Note: the PDK is modified. The flow below ran on IHP SG13G2 with a modified .lib file, in which the cells' delays, pin capacitances and power were randomly rescaled. The results are therefore not those of the original IHP SG13G2. The other PDK files (.lef, .gds, wire RC) are unchanged.

[src/rtl/boot_pkg.sv]
// Shared types and constants for the boot-time memory loader.
package boot_pkg;

    localparam int BYTE_W = 8;
    localparam int WORD_W = 16;

    typedef enum logic [2:0] {
        S_LEN_HI,
        S_LEN_LO,
        S_DATA_HI,
        S_DATA_LO,
        S_WRITE,
        S_CSUM,
        S_DONE,
        S_ERR
    } boot_state_t;

    // States in which the loader is willing to take a stream byte.
    function automatic logic state_accepts_byte(input boot_state_t s);
        return (s == S_LEN_HI) || (s == S_LEN_LO) || (s == S_DATA_HI) ||
               (s == S_DATA_LO) || (s == S_CSUM);
    endfunction

endpackage

[src/rtl/boot_byte_packer.sv]
// Holds the pending high byte, forms big-endian words and keeps the running XOR
// over every accepted length/data byte.
module boot_byte_packer
    import boot_pkg::*;
(
    input  logic              clk,
    input  logic              clear,
    input  logic              accept_hi,
    input  logic              accept_lo,
    input  logic [BYTE_W-1:0] byte_in,
    output logic [WORD_W-1:0] word,
    output logic [BYTE_W-1:0] xor_sum
);

    logic [BYTE_W-1:0] hi_byte;

    always_ff @(posedge clk) begin
        if (clear) begin
            hi_byte <= '0;
            xor_sum <= '0;
        end else begin
            if (accept_hi) begin
                hi_byte <= byte_in;
            end
            if (accept_hi || accept_lo) begin
                xor_sum <= xor_sum ^ byte_in;
            end
        end
    end

    // The low byte is taken straight from the stream so the word is ready on accept.
    assign word = {hi_byte, byte_in};

endmodule

[src/rtl/mem_boot_loader.sv]
// Streams a length-prefixed, XOR-checksummed byte image into memoryFile and
// holds the CPU in reset until the image is loaded and verified.
module mem_boot_loader
    import boot_pkg::*;
#(
    parameter int MEM_DEPTH = 256
) (
    input  logic              clk,
    input  logic              rst,
    input  logic [BYTE_W-1:0] in_data,
    input  logic              in_valid,
    output logic              in_ready,
    output logic [WORD_W-1:0] address,
    output logic [WORD_W-1:0] mem_write_data,
    output logic              mem_write_en,
    output logic              cpu_hold,
    output logic              done,
    output logic              err,
    output logic [WORD_W-1:0] words_loaded
);

    boot_state_t       state;
    logic [WORD_W-1:0] index;
    logic [WORD_W-1:0] word_count;
    logic [WORD_W-1:0] index_inc;
    logic [WORD_W-1:0] packed_word;
    logic [BYTE_W-1:0] xor_sum;
    logic              accept;
    logic              pack_hi;
    logic              pack_lo;
    logic              oversize;

    assign in_ready  = !rst && state_accepts_byte(state);
    assign accept    = in_valid && in_ready;
    assign index_inc = index + 16'd1;

    // Length bytes share the packer path so the length word forms like a data word.
    assign pack_hi  = accept && ((state == S_LEN_HI) || (state == S_DATA_HI));
    assign pack_lo  = accept && ((state == S_LEN_LO) || (state == S_DATA_LO));
    assign oversize = {16'd0, packed_word} > 32'(MEM_DEPTH);

    boot_byte_packer u_packer (
        .clk      (clk),
        .clear    (rst),
        .accept_hi(pack_hi),
        .accept_lo(pack_lo),
        .byte_in  (in_data),
        .word     (packed_word),
        .xor_sum  (xor_sum)
    );

    always_ff @(posedge clk) begin
        if (rst) begin
            state          <= S_LEN_HI;
            index          <= '0;
            word_count     <= '0;
            address        <= '0;
            mem_write_data <= '0;
            mem_write_en   <= 1'b0;
            cpu_hold       <= 1'b1;
            done           <= 1'b0;
            err            <= 1'b0;
            words_loaded   <= '0;
        end else begin
            mem_write_en <= 1'b0;
            case (state)
                S_LEN_HI: begin
                    if (accept) begin
                        state <= S_LEN_LO;
                    end
                end
                S_LEN_LO: begin
                    if (accept) begin
                        word_count <= packed_word;
                        if (oversize) begin
                            state <= S_ERR;
                            err   <= 1'b1;
                        end else if (packed_word == '0) begin
                            state <= S_CSUM;
                        end else begin
                            state <= S_DATA_HI;
                        end
                    end
                end
                S_DATA_HI: begin
                    if (accept) begin
                        state <= S_DATA_LO;
                    end
                end
                S_DATA_LO: begin
                    if (accept) begin
                        state          <= S_WRITE;
                        mem_write_en   <= 1'b1;
                        mem_write_data <= packed_word;
                        address        <= index;
                    end
                end
                // The strobe cycle: no byte is taken, the source holds its next byte.
                S_WRITE: begin
                    index        <= index_inc;
                    address      <= index_inc;
                    words_loaded <= words_loaded + 16'd1;
                    state        <= (index_inc == word_count) ? S_CSUM : S_DATA_HI;
                end
                S_CSUM: begin
                    if (accept) begin
                        if (in_data == xor_sum) begin
                            state    <= S_DONE;
                            done     <= 1'b1;
                            cpu_hold <= 1'b0;
                        end else begin
                            state <= S_ERR;
                            err   <= 1'b1;
                        end
                    end
                end
                S_DONE: state <= S_DONE;
                S_ERR:  state <= S_ERR;
                default: begin
                    state <= S_ERR;
                    err   <= 1'b1;
                end
            endcase
        end
    end

endmodule

[config.mk]
export PLATFORM = ihp-sg13g2
export DESIGN_NAME = mem_boot_loader
export DESIGN_NICKNAME = d
export VERILOG_FILES = /design/src/rtl/boot_pkg.sv /design/src/rtl/boot_byte_packer.sv /design/src/rtl/mem_boot_loader.sv
export SDC_FILE = /design/constraint.sdc
export NUM_CORES = 1
export LEC_CHECK = 0
export BUFFER_PORTS_ARGS = -buffer_cell sg13g2_buf_2
export CORE_MARGIN = 24
export CORE_UTILIZATION = 50
export DETAILED_ROUTE_END_ITERATION = 6
export LIB_FILES = /design/modified/sg13g2_stdcell_typ_1p20V_25C.lib
export PLACE_DENSITY_LB_ADDON = 0.2
export SKIP_CTS_REPAIR_TIMING = 1
export SYNTH_ARGS = -nofsm -noshare
export SYNTH_HDL_FRONTEND = slang
export SYNTH_HIERARCHICAL = 1
export SYNTH_SLANG_ARGS = --single-unit
[constraint.sdc]
create_clock -name clk -period 1.39 [get_ports clk]
set_input_delay 0.0695 -clock clk [delete_from_list [all_inputs] [get_ports clk]]
set_output_delay 0.0695 -clock clk [all_outputs]
set_load 0.03 [all_outputs]
[ihp-sg13g2_excerpts/config.mk]
# Some lines of ihp-sg13g2/config.mk
# The design's config.mk overrides what is set with ?=.
export DONT_USE_CELLS += \
sg13g2_lgcp_1 \
sg13g2_sighold \
sg13g2_slgcp_1 \
sg13g2_dfrbp_2
export IO_PLACER_V ?= Metal2
export IO_PLACER_H ?= Metal3
export CORE_MARGIN ?= 17.5
export PLACE_DENSITY ?= 0.65
export MIN_ROUTING_LAYER    ?= Metal2
export MAX_ROUTING_LAYER    ?= Metal5
[ihp-sg13g2_excerpts/tech.lef]
# Some lines of ihp-sg13g2/lef/sg13g2_tech.lef
LAYER Metal1
  TYPE ROUTING ;
  DIRECTION HORIZONTAL ;
  PITCH 0.42 ;
  WIDTH 0.16 ;
END Metal1
LAYER Metal2
  TYPE ROUTING ;
  DIRECTION VERTICAL ;
  PITCH 0.48 ;
  WIDTH 0.20 ;
END Metal2
LAYER Metal3
  TYPE ROUTING ;
  DIRECTION HORIZONTAL ;
  PITCH 0.42 ;
  WIDTH 0.20 ;
END Metal3
LAYER Metal4
  TYPE ROUTING ;
  DIRECTION VERTICAL ;
  PITCH 0.48 ;
  WIDTH 0.20 ;
END Metal4
LAYER Metal5
  TYPE ROUTING ;
  DIRECTION HORIZONTAL ;
  PITCH 0.42 ;
  WIDTH 0.20 ;
END Metal5
# Some lines of ihp-sg13g2/lef/sg13g2_stdcell.lef
SITE CoreSite
  CLASS CORE ;
  SIZE 0.48 BY 3.78 ;
END CoreSite
[ihp-sg13g2_excerpts/setRC.tcl]
# Some lines of ihp-sg13g2/setRC.tcl
# kohm/um and pF/um, for estimates until the routed wires are extracted.
set_layer_rc -layer Metal2 -resistance 2.53519E-03 -capacitance 1.69121E-04
set_layer_rc -layer Metal3 -resistance 1.54329E-03 -capacitance 1.82832E-04
set_layer_rc -layer Metal4 -resistance 6.31424E-04 -capacitance 1.66454E-04
set_layer_rc -layer Metal5 -resistance 6.84051E-04 -capacitance 8.57431E-05
set_wire_rc -signal -resistance 2.07259E-03 -capacitance 1.73072E-04
set_wire_rc -clock -resistance 2.48603E-03 -capacitance 1.44812E-04
[ihp-sg13g2_excerpts/modified/cells.lib]
/* modified .lib (not the original values) */
/* An excerpt, not the whole library; the values are the modified ones that the flow read. Cells:
   for some kinds of gate, the type with the most total area after synthesis. Some cells of the
   worst setup path after layout are included. Delay tables are given for some arcs of that path,
   cut to the rows and columns near its slews and loads. Of an arc's conditions, only those that set
   its delay on the path are kept. Further tables are examples, with their first few index points
   only. Other cells, attributes and tables are omitted. */
/* /design/modified/sg13g2_stdcell_typ_1p20V_25C.lib (modified) */
library (sg13g2_stdcell_typ_1p20V_25C) {
  delay_model : table_lookup;
  capacitive_load_unit (1,pf);
  leakage_power_unit : "1pW";
  time_unit : "1ns";
  voltage_unit : "1V";
  input_threshold_pct_fall : 50;
  input_threshold_pct_rise : 50;
  nom_voltage : 1.2;
  output_threshold_pct_fall : 50;
  output_threshold_pct_rise : 50;
  slew_lower_threshold_pct_fall : 20;
  slew_lower_threshold_pct_rise : 20;
  slew_upper_threshold_pct_fall : 80;
  slew_upper_threshold_pct_rise : 80;
  power_lut_template (POWER_7x7ds1) {
    variable_1 : input_transition_time;
    variable_2 : total_output_net_capacitance;
  }
  lu_table_template (TIMING_DELAY_7x7ds1) {
    variable_1 : input_net_transition;
    variable_2 : total_output_net_capacitance;
  }
  power_lut_template (passive_POWER_7x1ds1) {
    variable_1 : input_transition_time;
  }
  cell (sg13g2_a21oi_1) {
    area : 9.072;
    cell_leakage_power : 70.9757;
    pin (Y) {
      direction : "output";
      function : "!((A1*A2)+B1)";
      internal_power () {
        related_pin : "B1";
        rise_power (POWER_7x7ds1) {
          index_1 ("0.0186, 0.0966");
          index_2 ("0.001, 0.0234, 0.039");
          values ( \
            "0.00138901, 0.00166615, 0.00164058", \
            "0.00135219, 0.00151201, 0.00154175" \
          );
        }
      }
    }
    pin (A1) {
      direction : "input";
      capacitance : 0.00340573;
      rise_capacitance : 0.00337409;
      fall_capacitance : 0.00343737;
    }
    pin (A2) {
      direction : "input";
      capacitance : 0.00344592;
      rise_capacitance : 0.00349828;
      fall_capacitance : 0.00339357;
    }
    pin (B1) {
      direction : "input";
      capacitance : 0.00325247;
      rise_capacitance : 0.00333214;
      fall_capacitance : 0.0031728;
    }
  }
  cell (sg13g2_a221oi_1) {
    area : 14.5152;
    pin (Y) {
      direction : "output";
      function : "!((A1*A2)+(B1*B2)+C1)";
      timing () {
        related_pin : "B2";
        timing_sense : negative_unate;
        timing_type : combinational;
        when : "(A1 * !A2 * B1 * !C1)";
        cell_rise (TIMING_DELAY_7x7ds1) {
          index_1 ("0.0186, 0.0966");
          index_2 ("0.001, 0.0234");
          values ( \
            "0.0751352, 0.21483", \
            "0.0953869, 0.236313" \
          );
        }
      }
    }
    pin (A1) {
      direction : "input";
      capacitance : 0.0033522;
      rise_capacitance : 0.00332361;
      fall_capacitance : 0.00338079;
    }
    pin (A2) {
      direction : "input";
      capacitance : 0.00339279;
      rise_capacitance : 0.00344736;
      fall_capacitance : 0.00333823;
    }
    pin (B1) {
      direction : "input";
      capacitance : 0.00330472;
      rise_capacitance : 0.00329532;
      fall_capacitance : 0.00331412;
    }
    pin (B2) {
      direction : "input";
      capacitance : 0.00341327;
      rise_capacitance : 0.00348633;
      fall_capacitance : 0.00334021;
    }
    pin (C1) {
      direction : "input";
      capacitance : 0.00322717;
      rise_capacitance : 0.00331471;
      fall_capacitance : 0.00313963;
    }
  }
  cell (sg13g2_and2_1) {
    area : 9.072;
    cell_leakage_power : 70.1811;
    pin (X) {
      direction : "output";
      function : "(A*B)";
      timing () {
        related_pin : "A";
        timing_sense : positive_unate;
        timing_type : combinational;
        cell_rise (TIMING_DELAY_7x7ds1) {
          index_1 ("0.0186, 0.0966, 0.174");
          index_2 ("0.001, 0.0234, 0.039");
          values ( \
            "0.0503861, 0.102662, 0.135877", \
            "0.0748503, 0.127866, 0.161023", \
            "0.0909044, 0.144548, 0.177876" \
          );
        }
      }
    }
    pin (A) {
      direction : "input";
      capacitance : 0.00279682;
      rise_capacitance : 0.00279881;
      fall_capacitance : 0.00279481;
    }
    pin (B) {
      direction : "input";
      capacitance : 0.00278973;
      rise_capacitance : 0.00284845;
      fall_capacitance : 0.00273101;
    }
  }
  cell (sg13g2_buf_1) {
    area : 7.2576;
    cell_leakage_power : 63.9839;
    pin (X) {
      direction : "output";
      function : "A";
      timing () {
        related_pin : "A";
        timing_sense : positive_unate;
        timing_type : combinational;
        cell_fall (TIMING_DELAY_7x7ds1) {
          index_1 ("0.0966, 0.174, 0.3294");
          index_2 ("0.001, 0.0234");
          values ( \
            "0.0837717, 0.139293", \
            "0.103313, 0.160195", \
            "0.130071, 0.190697" \
          );
        }
      }
    }
    pin (A) {
      direction : "input";
      capacitance : 0.00190125;
      rise_capacitance : 0.00192589;
      fall_capacitance : 0.0018766;
    }
  }
  cell (sg13g2_dfrbpq_1) {
    area : 48.9888;
    cell_leakage_power : 490.095;
    pin (Q) {
      direction : "output";
      function : "IQ";
      timing () {
        related_pin : "CLK";
        timing_sense : non_unate;
        timing_type : rising_edge;
        cell_rise (TIMING_DELAY_7x7ds1) {
          index_1 ("0.0186, 0.0966, 0.174");
          index_2 ("0.001, 0.0234, 0.039");
          values ( \
            "0.109418, 0.155089, 0.18541", \
            "0.135718, 0.181791, 0.212194", \
            "0.153686, 0.199675, 0.23007" \
          );
        }
      }
    }
    pin (CLK) {
      direction : "input";
      capacitance : 0.00210496;
      rise_capacitance : 0.00225671;
      fall_capacitance : 0.00192791;
      internal_power () {
        rise_power (passive_POWER_7x1ds1) {
          index_1 ("0.0186, 0.0966");
          values ( \
            "0.0058548, 0.00565007" \
          );
        }
      }
    }
    pin (D) {
      direction : "input";
      capacitance : 0.00107891;
      rise_capacitance : 0.00107124;
      fall_capacitance : 0.00108659;
    }
    pin (RESET_B) {
      direction : "input";
      capacitance : 0.00386586;
      rise_capacitance : 0.00387341;
      fall_capacitance : 0.00385957;
    }
    ff (IQ,IQN) {
      clear : "RESET_B'";
      clocked_on : "CLK";
      next_state : "D";
    }
  }
  cell (sg13g2_inv_1) {
    area : 5.4432;
    cell_leakage_power : 59.223;
    pin (Y) {
      direction : "output";
      function : "!(A)";
      timing () {
        related_pin : "A";
        timing_sense : negative_unate;
        timing_type : combinational;
        cell_rise (TIMING_DELAY_7x7ds1) {
          index_1 ("0.0186, 0.0966");
          index_2 ("0.001, 0.0234");
          values ( \
            "0.0152179, 0.0628237", \
            "0.0294767, 0.0942605" \
          );
        }
      }
    }
    pin (A) {
      direction : "input";
      capacitance : 0.00272408;
      rise_capacitance : 0.00277324;
      fall_capacitance : 0.00267492;
    }
  }
  cell (sg13g2_mux2_1) {
    area : 18.144;
    cell_leakage_power : 118.243;
    pin (X) {
      direction : "output";
      function : "(!S*A0)+(S*A1)";
      timing () {
        related_pin : "A0";
        timing_sense : positive_unate;
        timing_type : combinational;
        cell_rise (TIMING_DELAY_7x7ds1) {
          index_1 ("0.0186, 0.0966");
          index_2 ("0.001, 0.0234, 0.039");
          values ( \
            "0.0894269, 0.169364, 0.21961", \
            "0.129626, 0.209939, 0.260294" \
          );
        }
      }
    }
    pin (A0) {
      direction : "input";
      capacitance : 0.00319763;
      rise_capacitance : 0.00324646;
      fall_capacitance : 0.00314879;
    }
    pin (A1) {
      direction : "input";
      capacitance : 0.0033173;
      rise_capacitance : 0.00336594;
      fall_capacitance : 0.00326867;
    }
    pin (S) {
      direction : "input";
      capacitance : 0.00580786;
      rise_capacitance : 0.00586108;
      fall_capacitance : 0.00575463;
    }
  }
  cell (sg13g2_nand2_1) {
    area : 7.2576;
    cell_leakage_power : 43.8726;
    pin (Y) {
      direction : "output";
      function : "!(A*B)";
      internal_power () {
        related_pin : "B";
        rise_power (POWER_7x7ds1) {
          index_1 ("0.0186, 0.0966");
          index_2 ("0.001, 0.0234, 0.039");
          values ( \
            "0.00107416, 0.00115541, 0.00114182", \
            "0.000990158, 0.00108045, 0.00108331" \
          );
        }
      }
    }
    pin (A) {
      direction : "input";
      capacitance : 0.00314566;
      rise_capacitance : 0.00319113;
      fall_capacitance : 0.0031002;
    }
    pin (B) {
      direction : "input";
      capacitance : 0.00324615;
      rise_capacitance : 0.00337467;
      fall_capacitance : 0.00311762;
    }
  }
  cell (sg13g2_nand4_1) {
    area : 10.8864;
    pin (Y) {
      direction : "output";
      function : "!(A*B*C*D)";
      timing () {
        related_pin : "C";
        timing_sense : negative_unate;
        timing_type : combinational;
        cell_fall (TIMING_DELAY_7x7ds1) {
          index_1 ("0.0186, 0.0966, 0.174");
          index_2 ("0.001, 0.0234");
          values ( \
            "0.0879006, 0.285397", \
            "0.116372, 0.318683", \
            "0.136267, 0.347619" \
          );
        }
      }
    }
    pin (A) {
      direction : "input";
      capacitance : 0.00312942;
      rise_capacitance : 0.00316369;
      fall_capacitance : 0.00309514;
    }
    pin (B) {
      direction : "input";
      capacitance : 0.00328127;
      rise_capacitance : 0.00338661;
      fall_capacitance : 0.00317592;
    }
    pin (C) {
      direction : "input";
      capacitance : 0.00330169;
      rise_capacitance : 0.00342088;
      fall_capacitance : 0.00318249;
    }
    pin (D) {
      direction : "input";
      capacitance : 0.00326928;
      rise_capacitance : 0.00340218;
      fall_capacitance : 0.00313639;
    }
  }
  cell (sg13g2_nor2_1) {
    area : 7.2576;
    cell_leakage_power : 79.6066;
    pin (Y) {
      direction : "output";
      function : "!(A+B)";
    }
    pin (A) {
      direction : "input";
      capacitance : 0.00237173;
      rise_capacitance : 0.0023495;
      fall_capacitance : 0.00239396;
    }
    pin (B) {
      direction : "input";
      capacitance : 0.00227687;
      rise_capacitance : 0.00233436;
      fall_capacitance : 0.00221937;
    }
  }
  cell (sg13g2_nor4_2) {
    area : 21.7728;
    pin (Y) {
      direction : "output";
      function : "!(A+B+C+D)";
      timing () {
        related_pin : "C";
        timing_sense : negative_unate;
        timing_type : combinational;
        cell_rise (TIMING_DELAY_7x7ds1) {
          index_1 ("0.0186, 0.0966");
          index_2 ("0.001, 0.0468");
          values ( \
            "0.0887449, 0.355511", \
            "0.11171, 0.38085" \
          );
        }
      }
    }
    pin (A) {
      direction : "input";
      capacitance : 0.00449193;
      rise_capacitance : 0.00444003;
      fall_capacitance : 0.00454381;
    }
    pin (B) {
      direction : "input";
      capacitance : 0.00445938;
      rise_capacitance : 0.00444585;
      fall_capacitance : 0.00447291;
    }
    pin (C) {
      direction : "input";
      capacitance : 0.00442421;
      rise_capacitance : 0.00444612;
      fall_capacitance : 0.0044023;
    }
    pin (D) {
      direction : "input";
      capacitance : 0.0043165;
      rise_capacitance : 0.00446057;
      fall_capacitance : 0.00417242;
    }
  }
  cell (sg13g2_o21ai_1) {
    area : 9.072;
    cell_leakage_power : 63.32;
    pin (Y) {
      direction : "output";
      function : "!((A1+A2)*B1)";
      timing () {
        related_pin : "A1";
        timing_sense : negative_unate;
        timing_type : combinational;
        cell_rise (TIMING_DELAY_7x7ds1) {
          index_1 ("0.0186, 0.0966");
          index_2 ("0.001, 0.0234, 0.039");
          values ( \
            "0.0755309, 0.252699, 0.374012", \
            "0.107744, 0.289316, 0.410949" \
          );
        }
      }
    }
    pin (A1) {
      direction : "input";
      capacitance : 0.00354013;
      rise_capacitance : 0.00363739;
      fall_capacitance : 0.00344287;
    }
    pin (A2) {
      direction : "input";
      capacitance : 0.00350763;
      rise_capacitance : 0.00370392;
      fall_capacitance : 0.00331134;
    }
    pin (B1) {
      direction : "input";
      capacitance : 0.00337011;
      rise_capacitance : 0.0034646;
      fall_capacitance : 0.00327562;
    }
  }
  cell (sg13g2_or2_1) {
    area : 9.072;
    cell_leakage_power : 79.2775;
    pin (X) {
      direction : "output";
      function : "(A+B)";
      timing () {
        related_pin : "A";
        timing_sense : positive_unate;
        timing_type : combinational;
        cell_rise (TIMING_DELAY_7x7ds1) {
          index_1 ("0.0186, 0.0966");
          index_2 ("0.001, 0.0234, 0.039");
          values ( \
            "0.0552394, 0.119894, 0.162459", \
            "0.0916598, 0.156827, 0.199444" \
          );
        }
      }
    }
    pin (A) {
      direction : "input";
      capacitance : 0.0021725;
      rise_capacitance : 0.00216418;
      fall_capacitance : 0.00218081;
    }
    pin (B) {
      direction : "input";
      capacitance : 0.00202147;
      rise_capacitance : 0.00206708;
      fall_capacitance : 0.00197584;
    }
  }
  cell (sg13g2_tiehi) {
    area : 7.2576;
    cell_leakage_power : 28.4524;
    pin (L_HI) {
      direction : "output";
      function : "1";
    }
  }
  cell (sg13g2_xnor2_1) {
    area : 14.5152;
    cell_leakage_power : 93.4882;
    pin (Y) {
      direction : "output";
      function : "!(A^B)";
      timing () {
        related_pin : "A";
        timing_sense : non_unate;
        timing_type : combinational;
        cell_rise (TIMING_DELAY_7x7ds1) {
          index_1 ("0.0186, 0.0966, 0.174");
          index_2 ("0.001, 0.0234, 0.039");
          values ( \
            "0.0402531, 0.137947, 0.204497", \
            "0.060634, 0.161751, 0.22857", \
            "0.0732949, 0.182312, 0.249708" \
          );
        }
      }
    }
    pin (A) {
      direction : "input";
      capacitance : 0.00607153;
      rise_capacitance : 0.00610738;
      fall_capacitance : 0.00603569;
    }
    pin (B) {
      direction : "input";
      capacitance : 0.00549537;
      rise_capacitance : 0.00551838;
      fall_capacitance : 0.00547237;
    }
  }
}
The following results are with the modified .lib, not the original.
# Yosys cells after proc, flatten, opt, wreduce, memory -nomap -nowiden
# Cells that the tools add are included.
# Widths: inputs -> output; s select.
# classes
add_sub_neg	2
magnitude_cmp	1
eq_ne	16
n_mux	18
n_bitwise	2
reduce_logical	23
# op_table
cell	n
$add 16x1->16 const B	2
$pmux 16 s2	1
$mux 3	8
$pmux 3 s8	1
$eq 16x16->1	1
$gt 16x9->1 const B	1
$logic_not 16->1	1
$mux 16	1
$ne 2x2->1 const B	7
$eq 3x3->1 const B	4
$reduce_and 5->1	2
$eq 8x8->1	1
$xor 8x8->8	1
$logic_or 1x1->1	7
$eq 3x2->1 const B	2
$mux 1	6
$reduce_and 2->1	3
$logic_and 1x1->1	4
$reduce_bool 2->1	2
$eq 3x1->1 const B	1
$logic_not 3->1	1
$reduce_and 3->1	1
$pmux 1 s2	1
$reduce_or 2->1	1
other kinds (2)	2
# word_totals
reg_bits	103
in_bits	11
out_inout_bits	53
word_cells	74

# Logic depth before layout (Yosys ltp)
# depth
depth_word	9
ltp_mapped	10
depth_no_buf	8

# Hierarchy
# The synthesis kept the hierarchy.
# by_module_without_submodules
mod	instances	cells_each	area_each_um2	seq_area_each_um2
mem_boot_loader	1	556	8719.8	4262.0
boot_byte_packer	1	88	1540.4	783.8

# Worst setup path before layout
# Ideal clock, no wire load.
# synth_path
path_type	reg2reg
from	register state[0]
to	register words_loaded[15]
setup_time_ns	0.086
arrival_ns	1.302
t_required_ns	1.304
path_slack_ns	0.001
stages_incl_launch_ff	10
path_buffers	2
period_less_slack_ns	1.389
cell_sequence	dfrbpq_1 -> buf_8 -> nor2_2 -> and2_1 -> buf_8 -> nand4_1 -> nor4_2 -> nand3_1 -> nor2_1 -> mux2_1
# synth_between
elab_chain_cells	1
# synth_rtl
item	line	source
from (decl)	mem_boot_loader.sv:22	boot_state_t state;
from (signal assigned)	mem_boot_loader.sv:103	state <= (index_inc == word_count) ? S_CSUM : S_DATA_HI;
$eq 3x3->1	mem_boot_loader.sv:66	case (state)
to (signal assigned)	mem_boot_loader.sv:102	words_loaded <= words_loaded + 16'd1;
to (decl)	mem_boot_loader.sv:19	output logic [WORD_W-1:0] words_loaded
# No other way between the ends.
# A chain may end at the register's enable or synchronous reset.

# Worst setup path after layout
# layout_path
from	register index[4]
to	register state[2]
# layout_between
elab_chain_cells	4
# layout_rtl
item	line	source
from (decl)	mem_boot_loader.sv:23	logic [WORD_W-1:0] index;
from (signal assigned)	mem_boot_loader.sv:100	index <= index_inc;
$add 16x1->16	mem_boot_loader.sv:35	assign index_inc = index + 16'd1;
$eq 16x16->1	mem_boot_loader.sv:103	
$mux 3	mem_boot_loader.sv:103	
$pmux 3 s8	mem_boot_loader.sv:66	
# No other way between the ends.

# Use of the excerpt's cells after synthesis
# synth_cell_usage
cell_type	n	area_um2
dfrbpq_1	103	5045.8
nand2_1	105	762.0
a21oi_1	64	580.6
nor2_1	68	493.5
xnor2_1	28	406.4
o21ai_1	35	317.5
buf_1	38	275.8
mux2_1	12	217.7
a221oi_1	14	203.2
nand4_1	11	119.8
and2_1	8	72.6
nor4_2	3	65.3
inv_1	11	59.9
or2_1	5	45.4
tiehi	2	14.5
other types (18)	137	1580.2
total	644	10260.2

# Cell delays on the worst setup path of the routed design
# Loads are pin plus wire capacitance. Wire resistance can move a delay away from a plain table lookup.
# layout_path_start
path_type	reg2reg
launch_clock_arrival_ns	0.2636
# layout_path_arcs
cell_type	arc	edges	input_wire_delay_ns	input_slew_ns	fanout	load_pF	arc_delay_ns	out_arrival_ns
dfrbpq_1	CLK to Q	rise to rise	0.0000	0.0270	2	0.0087	0.1279	0.3915
nand4_1	D to Y	rise to fall	0.0000	0.0315	2	0.0105	0.1805	0.5720
buf_1	A to X	fall to fall	0.0001	0.1613	1	0.0070	0.1153	0.6874
nor4_2	C to Y	fall to rise	0.0001	0.0344	1	0.0042	0.1121	0.7996
buf_2	A to X	rise to rise	0.0000	0.1109	4	0.0258	0.1337	0.9333
nand3_1	C to Y	rise to fall	0.0007	0.0629	1	0.0052	0.1088	1.0428
a221oi_1	B2 to Y	fall to rise	0.0001	0.0950	1	0.0036	0.1117	1.1546
nor2b_2	B_N to Y	rise to rise	0.0000	0.0818	3	0.0131	0.1408	1.2954
nand4_1	C to Y	rise to fall	0.0001	0.0731	1	0.0066	0.1585	1.4540
a221oi_1	A1 to Y	fall to rise	0.0001	0.1396	1	0.0040	0.1216	1.5757
# layout_path_end
arrival_ns	1.5758
t_required_ns	1.5616
path_slack_ns	-0.0141

The following results are with the modified .lib, not the original.
==> results.txt <==
The flow ran to the end, but the final reports show violations. The final reports fail on max-fanout violations, negative setup slack. Number of max-fanout violations in the final report: 1.

The H-tree was split into 4 levels. The tools report the area of the die as 36,600 um2. Among all flip-flop cells after synthesis, the most frequent one is sg13g2_dfrbpq_1. The Metal3 layer wire length in the routed design was 7990 um; the share of layout cells above drive strength 1 was 0.123. The minimum clock period after layout was 1.40 ns. The critical path is of the reg2reg type.

The flop and latch count out of synthesis is 103. The critical path capture point type was a register. The total overflow left after global routing is 0. Placed standard-cell area: 11,500 um2.

TritonCTS built the clock tree. In this run the core area contains 37 standard-cell rows. Data on the critical path is required at its endpoint by 1.56 ns. Of all nets on the critical path, the largest fanout is 4. In this run the static leakage power is 294 nW. The number of nets at the end of the flow was 865; the total of endpoints with negative setup slack in the final report was 1. The detailed placement HPWL came out at 15,400 um. Share of Yosys cell area claimed by the top area cell type: 0.492.

After routing, the total negative slack on setup checks comes to -0.0141 ns. For this block, wires on Metal2 add up to 10,800 um. The logs give 0 for the count of endpoints failing hold in the final timing report and 317 for the detailed router's first-iteration violation count. 64 I/O pins were placed. The power per standard cell area was 342 nW/um2; the internal cell power was 0.00330 W. For the summed area of non-filler cells in the final layout, the log shows 12,400 um2. The number of global-route vias before repair came out at 4,772. The number of sinks handled by clock tree synthesis was 103. Of all cell types, the one taking the most synthesized area is sg13g2_dfrbpq_1.

The Metal4 wire length is 713 um, and the total wire length is 19,500 um. 0 antenna diodes ended up in the layout. The run gives -0.0141 ns as the final worst-path setup slack. In this run the power spent charging and discharging nets is 0.000946 W. The sequential power share is 0.515, and the utilization after layout is 0.621. The logic gate share of total power was 0.061. The detail-routed via count per cell was 5.57; the register area was 5050 um2. The clock transition time at the flip-flop clock pins of the worst setup and hold paths came out at 0.03 ns. The number of warning messages in the yosys log was 4. Compared with the post-synthesis result, the final layout area differs by 21.0%. The footprint of the multi-input gates came out at 4480 um2. The max-slew violation count is 0. The run gives 2 as the maximum number of buffers from clock root to sink. Ranked by total cell area, the synthesized netlist is headed by sg13g2_dfrbpq_1, sg13g2_nand2_1, sg13g2_a21oi_1. The effective utilization at floorplan is 0.513.

The launching element type of the critical path is a register. The max-cap check violation count was 0; the sequential-to-total area share from yosys stat was 0.492. The cell count after synthesis was 644. In this run the worst hold path is classified as in2reg.

The number of clock buffers added by TritonCTS is 17. The tools report the total power as 0.00424 W. Initial antenna violation count: 0.

The wire length per cell was 22.7 um; the number of fill cells was 1,081. Setup repair after global routing could not meet its margin everywhere. Each instance of the synthesized netlist takes up on average 15.9 um2.

The maximum number of pins on one net before global-route repair is 17. During tapcell insertion the tool placed 0 well taps. The cell area after synthesis is 10,300 um2, and the total instance count after detailed placement is 824. The top cell types in the final layout, fill and taps aside, are sg13g2_nand2_1, sg13g2_dfrbpq_1, sg13g2_tiehi. The run gives 0.712 GHz as the highest attainable clock frequency. The count of unresolved DRC violations after routing came out at 0. Across the VDD grid, the largest voltage drop is 7.71 mV. The run gives 0.493 as the global placement routability congestion.

The worst slew margin relative to its limit is 0.902, and the count of TritonRoute iterations in the first routing pass is 5. For the final database, setup skew stands at 0.00485 ns. The core footprint was 20,000 um2.

The most frequent standard cell in the layout excluding fill and tap cells was sg13g2_nand2_1. The floorplan die width was 191 um. The tools report the CTS root buffer as sg13g2_buf_8. In this run the remaining antenna-violating nets after routing total 0. Overall routing resource usage: 0.0724. Data arrives at the worst endpoint at 1.58 ns. During placement, the flow inserted port buffers numbering 63. Number of vias after detailed routing: 4,796. The switching power share of the total was 0.223.

The post-synthesis cell type count is 33. The ratio of final minimum period to clock period was 1.01; the clock latency at the later pin of the worst-skew pair was 0.27 ns. The y dimension of the die is 191 um, and the transition at the pin with the smallest max-transition slack is 0.246 ns.

The clock share of power is 0.423. The wire length of the first global-routing pass was 30,800 um. Once layout is complete, the cells apart from fillers number 861.
==> cells by family after synthesis <==
group,count (synthesis),share of synthesized area
buffers and inverters,76,0.0716
other,2,0.00141
xor gates and xnor gates,44,0.0622
AOI/OAI and AO/OA,127,0.124
DFF,103,0.492
muxes,12,0.0212
and+or+nand+nor,280,0.228
==> state kept, by name (all words and copies together), names as in the netlist <==
register and count:
address 16, index 16, mem_write_data 16, word_count 16, words_loaded 16, u_packer/hi_byte 8, u_packer/xor_sum 8, state 3
cpu_hold 1, done 1, err 1, mem_write_en 1
==> metal layers <==
layer,GRT usage,vias up,part of all wire
Metal5,0,-,0.00010
Metal4,0.00245,2,0.036
Metal3,0.107,131,0.41
Metal2,0.189,2098,0.55
Metal1,-,2565,-
==> power by group through the flow <==
stage                     registers [W]  logic, W  clock network (W)
final                           0.00219  0.000260            0.00180
after global routing            0.00219  0.000300            0.00194
after CTS                       0.00219  0.000255            0.00184
after detailed placement        0.00220  0.000253                  0
after global placement          0.00220  0.000245                  0
after floorplan                 0.00220  0.000195                  0
==> synth_stat cells, types with 8 or more instances <==
cell type,n
sg13g2_dfrbpq_1,103
sg13g2_nor2b_1,22
sg13g2_nand2b_1,13
sg13g2_inv_1,11
sg13g2_nand3_1,13
sg13g2_nand2_1,105
sg13g2_xnor2_1,28
sg13g2_buf_1,38
sg13g2_a221oi_1,14
sg13g2_o21ai_1,35
sg13g2_a21o_1,9
sg13g2_mux2_1,12
sg13g2_buf_2,15
sg13g2_nor3_1,16
sg13g2_xor2_1,16
sg13g2_a21oi_1,64
sg13g2_nand4_1,11
sg13g2_and2_1,8
sg13g2_nor2_1,68
==> worst paths after layout <==
kind                                from        to  slack (ns)  depth (start not counted)
worst max-delay path            index[4]  state[2]       -0.01                          9
worst min-delay path            in_valid  state[2]       0.009                          3
worst max register to register  index[4]  state[2]       -0.01                          9
worst min register to register       err       err        0.20                          2
==> area by class of cell <==
type	instances	area share
clock buffers	26	0.0669
inverters	11	0.00482
multi-input cells	463	0.361
flip-flops and latches	103	0.406
tie cells	103	0.0602
repair buffers	155	0.101
==> through the flow <==
step           setup WS (ns)  hold WS [ns]
6_report             -0.0141       0.00885
3_3_place_gp          0.0264         0.190
5_1_grt               -0.162        0.0133
4_1_cts              -0.0845      0.000477
3_5_place_dp         -0.0592         0.192
2_1_floorplan        0.00143         0.151
==> critical path, stage by stage (launching register included) <==
cell	delay [ns]
sg13g2_dfrbpq_1	0.13
sg13g2_nand4_1	0.18
sg13g2_buf_1	0.12
sg13g2_nor4_2	0.11
sg13g2_buf_2	0.13
sg13g2_nand3_1	0.11
sg13g2_a221oi_1	0.11
sg13g2_nor2b_2	0.14
sg13g2_nand4_1	0.16
sg13g2_a221oi_1	0.12
(Power assumes the default switching activity.)
